<file path="config.mk">
export PLATFORM = ihp-sg13g2
export DESIGN_NAME = param_computer
export DESIGN_NICKNAME = d
export VERILOG_FILES = /design/src/rtl/param_computer.sv
export SDC_FILE = /design/constraint.sdc
export NUM_CORES = 1
export LEC_CHECK = 0
export ABC_AREA = 0
export BUFFER_PORTS_ARGS = -buffer_cell sg13g2_buf_2
export CORE_MARGIN = 35
export CORE_UTILIZATION = 30
export DETAILED_ROUTE_END_ITERATION = 8
export PLACE_DENSITY_LB_ADDON = 0.3
export REMOVE_ABC_BUFFERS = 1
export SLEW_MARGIN = 20
export SYNTH_ARGS = -nofsm -noshare
export SYNTH_HDL_FRONTEND = slang
export SYNTH_SLANG_ARGS = --single-unit
</file>
<file path="constraint.sdc">
create_clock -name clk -period 2.4 [get_ports clk]
set_clock_uncertainty 0.05 [all_clocks]
set_input_delay 0.72 -clock clk [delete_from_list [all_inputs] [get_ports clk]]
set_output_delay 0.72 -clock clk [all_outputs]
set_load 0.01 [all_outputs]
</file>
<file path="src/rtl/param_computer.sv">
// Multi-cycle register CPU: req/ack instruction fetch, parametrised register file,
// flag-driven jumps and strobed output ports.
module param_computer #(
    parameter int unsigned DATA_W     = 8,
    parameter int unsigned REG_AW     = 2,
    parameter int unsigned PC_W       = 8,
    parameter int unsigned NUM_OPORTS = 2,
    localparam int unsigned INSTR_W   = 4 + 2*REG_AW + DATA_W
) (
    input  logic                         clk,
    input  logic                         reset,
    output logic                         imem_req,
    output logic [PC_W-1:0]              imem_addr,
    input  logic                         imem_ack,
    input  logic [INSTR_W-1:0]           imem_data,
    input  logic [DATA_W-1:0]            iport,
    output logic [NUM_OPORTS*DATA_W-1:0] oport,
    output logic [NUM_OPORTS-1:0]        oport_stb,
    output logic                         halted,
    output logic [1:0]                   state
);

    typedef enum logic [1:0] {
        FETCH  = 2'd0,
        DECODE = 2'd1,
        EXEC   = 2'd2,
        HALT   = 2'd3
    } state_e;

    typedef enum logic [3:0] {
        OP_NOP = 4'd0,  OP_LDI = 4'd1,  OP_ADD = 4'd2,  OP_SUB = 4'd3,
        OP_AND = 4'd4,  OP_OR  = 4'd5,  OP_XOR = 4'd6,  OP_SHL = 4'd7,
        OP_SHR = 4'd8,  OP_OUT = 4'd9,  OP_IN  = 4'd10, OP_JMP = 4'd11,
        OP_JZ  = 4'd12, OP_JC  = 4'd13, OP_CMP = 4'd14, OP_HLT = 4'd15
    } op_e;

    state_e                      state_q;
    logic [PC_W-1:0]             pc_q;
    logic [INSTR_W-1:0]          instr_q;
    logic [DATA_W-1:0]           op1_q;
    logic [DATA_W-1:0]           op2_q;
    logic [DATA_W-1:0]           regs_q [2**REG_AW];
    logic                        z_q;
    logic                        c_q;
    logic                        halted_q;
    logic [NUM_OPORTS*DATA_W-1:0] oport_q;
    logic [NUM_OPORTS-1:0]       stb_q;

    op_e                         opcode;
    logic [REG_AW-1:0]           ra;
    logic [REG_AW-1:0]           rb;
    logic [DATA_W-1:0]           imm;

    assign opcode = op_e'(instr_q[INSTR_W-1 -: 4]);
    assign ra     = instr_q[DATA_W+REG_AW +: REG_AW];
    assign rb     = instr_q[DATA_W +: REG_AW];
    assign imm    = instr_q[DATA_W-1:0];

    // Result and carry share one extended word: bit DATA_W is the flag C.
    logic [DATA_W:0]   wide_d;
    logic [DATA_W-1:0] res_d;
    logic              c_d;
    logic              flags_d;
    logic              wr_d;
    logic              taken_d;

    always_comb begin
        wide_d  = '0;
        flags_d = 1'b1;
        wr_d    = 1'b1;
        case (opcode)
            OP_ADD:         wide_d = {1'b0, op1_q} + {1'b0, op2_q};
            OP_SUB, OP_CMP: wide_d = {1'b0, op1_q} - {1'b0, op2_q};
            OP_AND:         wide_d = {1'b0, op1_q & op2_q};
            OP_OR:          wide_d = {1'b0, op1_q | op2_q};
            OP_XOR:         wide_d = {1'b0, op1_q ^ op2_q};
            OP_SHL:         wide_d = {op1_q, 1'b0};
            OP_SHR:         wide_d = {op1_q[0], 1'b0, op1_q[DATA_W-1:1]};
            OP_LDI: begin
                wide_d  = {1'b0, imm};
                flags_d = 1'b0;
            end
            OP_IN: begin
                wide_d  = {1'b0, iport};
                flags_d = 1'b0;
            end
            default: begin
                flags_d = 1'b0;
                wr_d    = 1'b0;
            end
        endcase
        if (opcode == OP_CMP) wr_d = 1'b0;
        res_d   = wide_d[DATA_W-1:0];
        c_d     = wide_d[DATA_W];
        taken_d = (opcode == OP_JMP) || (opcode == OP_JZ && z_q) || (opcode == OP_JC && c_q);
    end

    always_ff @(posedge clk) begin
        if (reset) begin
            state_q  <= FETCH;
            pc_q     <= '0;
            instr_q  <= '0;
            op1_q    <= '0;
            op2_q    <= '0;
            z_q      <= 1'b0;
            c_q      <= 1'b0;
            halted_q <= 1'b0;
            oport_q  <= '0;
            stb_q    <= '0;
            for (int unsigned i = 0; i < 2**REG_AW; i++) regs_q[i] <= '0;
        end else begin
            stb_q <= '0;
            case (state_q)
                FETCH: begin
                    if (imem_ack) begin
                        instr_q <= imem_data;
                        pc_q    <= pc_q + PC_W'(1);
                        state_q <= DECODE;
                    end
                end
                DECODE: begin
                    op1_q   <= regs_q[ra];
                    op2_q   <= regs_q[rb];
                    state_q <= EXEC;
                end
                EXEC: begin
                    if (wr_d) regs_q[ra] <= res_d;
                    if (flags_d) begin
                        z_q <= (res_d == '0);
                        c_q <= c_d;
                    end
                    if (taken_d) pc_q <= PC_W'(imm);
                    // Port indices at or beyond NUM_OPORTS match no k and fall through silently.
                    if (opcode == OP_OUT) begin
                        for (int unsigned k = 0; k < NUM_OPORTS; k++) begin
                            if (imm == DATA_W'(k)) begin
                                oport_q[k*DATA_W +: DATA_W] <= op1_q;
                                stb_q[k]                    <= 1'b1;
                            end
                        end
                    end
                    if (opcode == OP_HLT) begin
                        state_q  <= HALT;
                        halted_q <= 1'b1;
                    end else begin
                        state_q <= FETCH;
                    end
                end
                HALT: halted_q <= 1'b1;
            endcase
        end
    end

    // Request is masked by reset so a pending fetch drops in the reset cycle itself.
    assign imem_req  = (state_q == FETCH) && !reset;
    assign imem_addr = pc_q;
    assign oport     = oport_q;
    assign oport_stb = stb_q;
    assign halted    = halted_q;
    assign state     = state_q;

endmodule

</file>
After elaboration in Yosys (flattened, before gate mapping)
Memory sizes are Yosys's and may differ from the RTL's. A register that Yosys moved wholly into a read port is not among the register bits.
Cells that the tools add are included.
- flip-flop bits (word level): 47
- RAM bits: 32
- logic and storage cells: 87
- memories: 1
- add/subtract/negate cells: 3
- eq/ne operators: 22
- muxes and demuxes: 23
- bitwise logic cells: 5
- reductions and logical operators: 24
- memories (memory ; words ; width ; rd ports ; clocked after memory_dff ; wr ports ; line ; text):
    regs_q ; 4 ; 8 ; 2 ; 2 ; 4 ; 42 ; logic [DATA_W-1:0] regs_q [2**REG_AW];
- operators with widths (operator ; count):
    one-hot mux 9 bit (9 select lines) ; 1
    == test 4 bit (second input constant) ; 8
    2-to-1 mux 8 bit ; 3
    == test 4 x 3 -> 1 bit (second input constant) ; 4
    logical NOT 8 bit ; 2
    one-hot mux 8 bit (2 select lines) ; 1
    OR reduction 8 bit ; 2
    2-to-1 mux 1 bit ; 13
    OR reduction 10 bit ; 1
    adder 8 x 8 -> 9 bit ; 1
    AND reduction 3 bit ; 3
    subtractor 8 x 8 -> 9 bit ; 1
    adder 8 x 1 -> 8 bit (second input constant) ; 1
    bitwise AND 8 bit ; 1
    == test 4 x 2 -> 1 bit (second input constant) ; 2
    == test 8 x 1 -> 1 bit (second input constant) ; 1
    bitwise OR 8 bit ; 1
    AND reduction 2 bit ; 4
    bitwise XOR 8 bit ; 1
    2-to-1 mux 2 bit ; 3
    != test 2 bit (second input constant) ; 3
    one-hot mux 2 bit (3 select lines) ; 1
    == test 2 bit (second input constant) ; 2
    == test 4 x 1 -> 1 bit (second input constant) ; 1
    11 further kinds ; 16

Logic depth before layout (Yosys ltp)
Gate-level depths: netlist of run 1.
- depth after elaboration: 10
- gate-level depth with buffers: 14
- gate-level depth less buffers: 10

Least setup slack after synthesis of run 1
No wires, ideal clock.
- path kind: register to register
- from: reg instr_q[15]
- to: reg z_q
- setup time: 0.128 ns
- arrival time: 1.911 ns
- slack: 0.311 ns
- cell stages (with the launch flop): 14
- buffers on the path: 3
- path through: dfrbpq_1 buf_16 and2_1 a22oi_1 buf_4 mux2_1 a221oi_1 or4_2 nand4_1 and4_1 or4_1 buf_1 or4_1 o21ai_1
- longest elaborated chain between the ends: 4
- elaborated cells between the ends (all ways): 16
- classes of those cells: eq/ne (10); mux (2); reduce/logical (4)
- ends and longest elaborated chain (element ; line ; text):
    from (decl) ; 39 ; logic [INSTR_W-1:0] instr_q;
    from (signal assigned) ; 116 ; instr_q <= imem_data;
    == test 4 bit, or another cell as far along ; 71 ; case (opcode)
    OR reduction 2 bit / OR reduction 8 bit (equally long branches) ; n/a ;
    one-hot mux 9 bit (9 select lines) / 2-to-1 mux 1 bit (equally long branches) ; 71 ;
    logical NOT 8 bit / AND reduction 2 bit (equally long branches) ; n/a ;
    to (signal assigned) ; 129 ; z_q <= (res_d == '0);
    to (decl) ; 43 ; logic z_q;
Parallel ways exist; a longest one is shown, timed or not.
A chain may end at the register's enable or synchronous reset.

Worst setup path after layout of run 1
- from: reg instr_q[14]
- to: reg z_q
Same word-level chain as after synthesis.

==> impl_metrics.tcl, run 1 <==
set metrics [dict create \
    metal4_length_um 744 \
    register_area_um2 4650 \
    holdPathStages 2 \
    hp-start "oport[12]" \
    fin_hold_ws_ps 241 \
    wl_metal2_mm 12.0 \
    fmax_ghz 0.432 \
    wl_per_cell_um 27.1 \
    area_growth_pct 18.0 \
    cts_tree "done" \
    r2r_start "instr_q[14]" \
    pre_cts_ws_ps 33.0 \
    drc 0 \
    final_util_pct 36.4 \
    coreArea_um2 35200 \
    synth_cells 723 \
    setup_viol_count_final 0 \
    chipHeight_um 260 \
    min_path_type "reg -> reg" \
    track_usage_pct 4.72 \
    synth.distinct_cells 35 \
    gp_congestion 0.511 \
    diodes 0 \
    fillers 2296 \
    crit_path_max_fanout 7 \
    grt_pass1_wl_mm 37.2 \
    status "finished, violations left" \
    slowest_stage "a221oi_1" \
    ff2ff_path_depth 11 \
    syn_area_per_cell_um2 15.0 \
    rows 49 \
    worstHoldEndpoint "oport[12]" \
    critPathBufInv 1 \
    synth_top_flop_cell "dfrbpq_1" \
    nets 931 \
    slowest_delay_ps 300 \
    critPathLaunchType "flop" \
    num_tap_cells 0 \
    vias_per_cell 6.02 \
    die_area_um2 67800 \
    clockBufferDepth 2 \
    total_power_w 0.00392 \
    cp.required_ps 2520 \
    power.density_nw_per_um2 305 \
    numCtsBuffers 17 \
    arrival_ps 2440 \
    vias 5439 \
    ys.warnings.count 1 \
    setup_slack_ps 87.3 \
    endpoint_kind "flop" \
    maxSlewHeadroom_pct 80.0 \
    peakVddDrop_mv 20.8 \
    clk_pin_slew_worst_paths_ps 30 \
    tightest_slew_ps 500 \
    drt_iter0_markers 295 \
    cts.sinks 95 \
    cts_hold_buf 0 \
    initial_core_util_pct 30.9 \
    r2r_setup_slack_ps 90 \
    final_area_um2 12800 \
    hpwl_mm 19.5 \
    die_width_um 260 \
    antenna_found_initial 0 \
    max-cap-violations 0 \
    grt_max_degree 17 \
    critPathKind "reg -> reg" \
    period_share_pct 96.4 \
    path_common_cell "nor4_1" \
    grt.overflow.total 0 \
    dr.pass1.iters 5 \
    crit_family "simple AND/OR/NAND/NOR gates" \
    cp_cell_sequence "nor2_2 -> a22oi_1 -> buf_2 -> mux2_1 -> a221oi_1 -> or3_1 -> nor4_1 -> nor4_1 -> nand4_1 -> or4_1 -> o21ai_1" \
    violations "max-fanout violations" \
    ys_seq_elements 95 \
    post-route-min-period_ps 2310 \
    ys_seq_area_share_pct 42.8 \
    root_buffer "buf_8" \
    drive_gt1_share_pct 9.08 \
    rsz0062_at_grt "false" \
    wl_metal3_mm 11.7 \
    worstReg2RegEnd "z_q" \
    io_pins 57 \
    cts.htree.levels 4 \
    drv_fanout 1 \
    slew_viol_final 0 \
    grt_pass1_vias 5575 \
    antenna_left 0 \
    synth_area_um2 10900 \
    multiInputGateArea_um2 5530 \
    hold_viol_final 0 \
    drt-total-wl_mm 24.5 \
    placed_cell_area_um2 12100 \
    port_buffers 56 \
    clk_latency_ps 300 \
    leakage_nw 1450 \
]
==> per-layer routing <==
layer / GRT usage (%) / part of all wire (%) / up-vias
Metal2: 10.7 / 49 / 2466
Metal4: 0.0683 / 3.0 / 2
Metal1: - / - / 2851
Metal5: 0 / 0.012 / -
Metal3: 8.36 / 48 / 120
==> cells in the final DEF (no fill, tap or decap), types with 5 or more instances in the layout <==
master,instances
dfrbpq_1,95
nor3_1,12
and2_1,22
nand3_1,11
nor2b_1,20
nand4_1,9
o21ai_1,44
nand2b_1,32
xor2_1,5
nand2_1,149
mux4_1,16
buf_2,61
a22oi_1,23
nand3b_1,9
buf_1,73
xnor2_1,16
buf_16,16
nor4_1,13
a21o_1,6
tiehi,95
mux2_1,11
nor2_1,38
a21oi_1,68
a221oi_1,16
inv_1,23
or4_1,6
==> state kept, by name, indices dropped and copies added, names as in the netlist <==
signal,cells
regs_q,32
imem_addr,8
oport_stb,2
c_q,1
state,2
halted,1
op1_q,8
op2_q,8
oport,16
instr_q,16
z_q,1
==> cell type report <==
cell class | count | share of cell area, %
Sequential cell | 95 | 36.3
Multi-Input combinational cell | 539 | 43.1
Inverter | 22 | 0.933
Timing Repair Buffer | 134 | 8.44
Clock buffer | 17 | 5.84
Tie cell | 95 | 5.37
Clock inverter | 1 | 0.0424
==> cell usage after synthesis (11+ instances only) <==
cell | number | share of area (%)
a21oi_1 | 68 | 5.7
a221oi_1 | 16 | 2.1
a22oi_1 | 23 | 2.3
and2_1 | 22 | 1.8
buf_1 | 58 | 3.9
dfrbpq_1 | 95 | 43
inv_1 | 22 | 1.1
mux2_1 | 11 | 1.8
mux4_1 | 16 | 5.6
nand2_1 | 149 | 9.9
nand2b_1 | 32 | 2.7
nand3_1 | 11 | 0.92
nor2_1 | 38 | 2.5
nor2b_1 | 20 | 1.7
nor3_1 | 12 | 1.0
nor4_1 | 13 | 1.3
o21ai_1 | 44 | 3.7
xnor2_1 | 16 | 2.1
==> report_power, final <==
part           switching [W]  internal (W)  total (W)
Clock               0.000489      0.000999    0.00149
Sequential         0.0000183       0.00217    0.00219
Combinational       0.000134      0.000102   0.000237
Total               0.000642       0.00327    0.00392
==> how the worst max path moves through the flow <==
stage                 from           end  slack (ps)  depth (start not counted)
2_1_floorplan  instr_q[13]  regs_q[3][7]         -40                         10
3_3_place_gp   instr_q[14]  regs_q[3][7]          80                         12
3_5_place_dp   instr_q[14]  regs_q[3][7]          30                         12
4_1_cts        instr_q[14]  regs_q[3][7]           8                         12
5_1_grt        instr_q[12]           c_q           1                         12
6_report       instr_q[14]           z_q          90                         11
==> cell families (layout without fill, tap and decap cells) <==
family / Yosys count / count (layout) / share of synthesized area, %
multiplexers: 27 / 27 / 7.44
other: 1 / 95 / 0.0667
buffers and inverters: 88 / 174 / 6.29
AO/OA/AOI/OAI: 158 / 158 / 14.6
XOR/XNOR: 21 / 21 / 2.80
flip-flops: 95 / 95 / 42.8
AND/OR/NAND/NOR: 333 / 333 / 26.0
==> worst reg2reg max path: cells and delay by family, from the launching register on <==
family | cells | stage delay (ps)
flops | 1 | 230
buf+inv | 1 | 120
simple gates | 6 | 1130
mux | 1 | 170
compound gates | 3 | 480
==> timing repair <==
| action | CTS | global route |
|---|---|---|
| gates resized for setup | 0 | 1 |
| setup buffers | 0 | 2 |
| endpoints found under the setup margin | 0 | 18 |
==> per-stage QoR <==
stage	cells	setup TNS, ps
5_1_grt	903	0
2_1_floorplan	751	-148
3_5_place_dp	883	0
6_report	903	0
4_1_cts	901	0
3_3_place_gp	883	0
Note: power is estimated with default switching activity, not from simulation.
==> inputs of run 2 (changes only) <==
==> constraint.sdc (replaced) <==
create_clock -name clk -period 2.5 [get_ports clk]
set_clock_uncertainty 0.05 [all_clocks]
set_input_delay 0.75 -clock clk [delete_from_list [all_inputs] [get_ports clk]]
set_output_delay 0.75 -clock clk [all_outputs]
set_load 0.01 [all_outputs]
==> run 2 against run 1 <==
  * The run still ends with max-fanout violations unresolved
  * Die area unchanged
  * Combinational power down 4%
  * Setup slack gained 85 ps
  * Count of clock-buffer cells in the layout unchanged
  * Clock power fell by 3%
  * Critical path type unchanged
  * Highest routed layer unchanged
==> impl_metrics.tcl, run 2 (synthesis results as in run 1) <==
set metrics [dict create \
    status "finished, violations left" \
    violations "max-fanout violations" \
    setup_viol_count_final 0 \
    antenna_left 0 \
    rows 49 \
    chipHeight_um 260 \
    tightest_slew_ps 433 \
    critPathKind "reg -> reg" \
    period_share_pct 93.1 \
    drt-total-wl_mm 24.8 \
    drv_fanout 1 \
    hpwl_mm 19.7 \
    grt_pass1_vias 5624 \
    clk_pin_slew_worst_paths_ps 30 \
    holdPathStages 2 \
    numCtsBuffers 17 \
    post-route-min-period_ps 2330 \
    vias_per_cell 6.03 \
    slew_viol_final 0 \
    antenna_found_initial 0 \
    final_cell_mix "nand2_1, dfrbpq_1, tiehi, buf_1, a21oi_1" \
    area_growth_pct 17.9 \
    max-cap-violations 0 \
    fin_setup_tns_ps 0 \
    worstReg2RegEnd "regs_q[3][7]" \
    die_area_um2 67800 \
    peakVddDrop_mv 4.84 \
    clockBufferDepth 2 \
    crit_path_max_fanout 8 \
    drive_gt1_share_pct 8.64 \
    placed_cell_area_um2 12000 \
    leakage_nw 1450 \
    num_tap_cells 0 \
    cts_tree "done" \
    fillers 2262 \
    cts.htree.levels 4 \
    r2r_setup_slack_ps 170 \
    crit_end "regs_q[3][7]" \
    min_path_type "reg -> reg" \
    final_area_um2 12800 \
    diodes 0 \
    dr.pass1.iters 5 \
    drt_iter0_markers 282 \
    final_common_cell "nand2_1" \
    post_cts_resized 0 \
    grt.overflow.total 0 \
    cts.sinks 95 \
    endpoint_kind "flop" \
    top_register "regs_q" \
    cp.required_ps 2630 \
    initial_core_util_pct 30.9 \
    port_buffers 56 \
    power.density_nw_per_um2 294 \
    crit_start "instr_q[14]" \
    die_width_um 260 \
    hold_viol_final 0 \
    ff2ff_path_depth 13 \
    coreArea_um2 35200 \
    track_usage_pct 4.82 \
    maxSlewHeadroom_pct 82.7 \
    final_util_pct 36.4 \
    r2r_start "instr_q[14]" \
    wl_per_cell_um 27.4 \
    vias 5448 \
    root_buffer "buf_8" \
    critPathLaunchType "flop" \
    largest_reg_flops 32 \
    drc 0 \
    arrival_ps 2460 \
    grt_pass1_wl_mm 37.9 \
    grt_max_degree 17 \
    gp_congestion 0.515 \
    io_pins 57 \
    nets 931 \
    clk_latency_ps 310 \
    fmax_ghz 0.430 \
]
-- run 2: cell count changes in the layout (fill, tap and decap cells not counted) --
cell   previous run  this run
buf_2            61        57
buf_1            73        77
-- run 2: how the worst min path moves through the flow --
stage	startpoint	end	slack, ps
finish	oport[12]	oport[12]	240
global route	oport[5]	oport[5]	250
CTS	oport[12]	oport[12]	240
detailed placement	oport[12]	oport[12]	230
global placement	oport[12]	oport[12]	230
floorplan	regs_q[0][0]	regs_q[0][0]	230
-- run 2: cell type report --
cell class / count / area [um2] / area share, %
multi-input cells: 539 / 5530 / 43.1
flip-flops and latches: 95 / 4650 / 36.3
repair buffers: 134 / 1080 / 8.39
clock buffers: 17 / 749 / 5.84
tie cells: 95 / 689 / 5.38
inverters: 22 / 120 / 0.934
clock inverters: 1 / 5.44 / 0.0425
-- run 2: repair_timing --
item / CTS / global route
setup buffers: 0 / 3
setup endpoints to repair: 0 / 4
hold buffers: 0 / 0
-- run 2: where the power goes --
group,switching [W],total [W],internal (W)
registers,0.0000178,0.00210,0.00209
logic,0.000130,0.000228,0.0000974
clock network,0.000474,0.00144,0.000960
total,0.000622,0.00377,0.00314
-- run 2: critical path, cell delays in order, from the launching register on --
cell,delay (ps)
dfrbpq_1,250
nor2_2,110
a22oi_1,200
buf_1,190
buf_1,190
inv_1,80
a21oi_1,90
xnor2_1,170
nand4_1,130
a221oi_1,260
xnor2_1,120
o21ai_1,100
buf_1,160
a21o_1,130
-- run 2: per-layer routing --
metal	track usage, %	vias up	wire length, um
Metal5	0	-	5
Metal4	0.217	2	1030
Metal3	8.43	121	11800
Metal2	10.9	2472	12000
Metal1	-	2853	-
-- run 2: per-stage QoR --
stage                     instances  total power, W  hold WS (ps)  worst slack (ps)
after floorplan                 751         0.00226           233              62.7
after global placement          882         0.00235           234               206
after detailed placement        882         0.00235           235               162
after global routing            903         0.00388           252             -9.44
final                           903         0.00377           239               172
after CTS                       900         0.00380           244               136
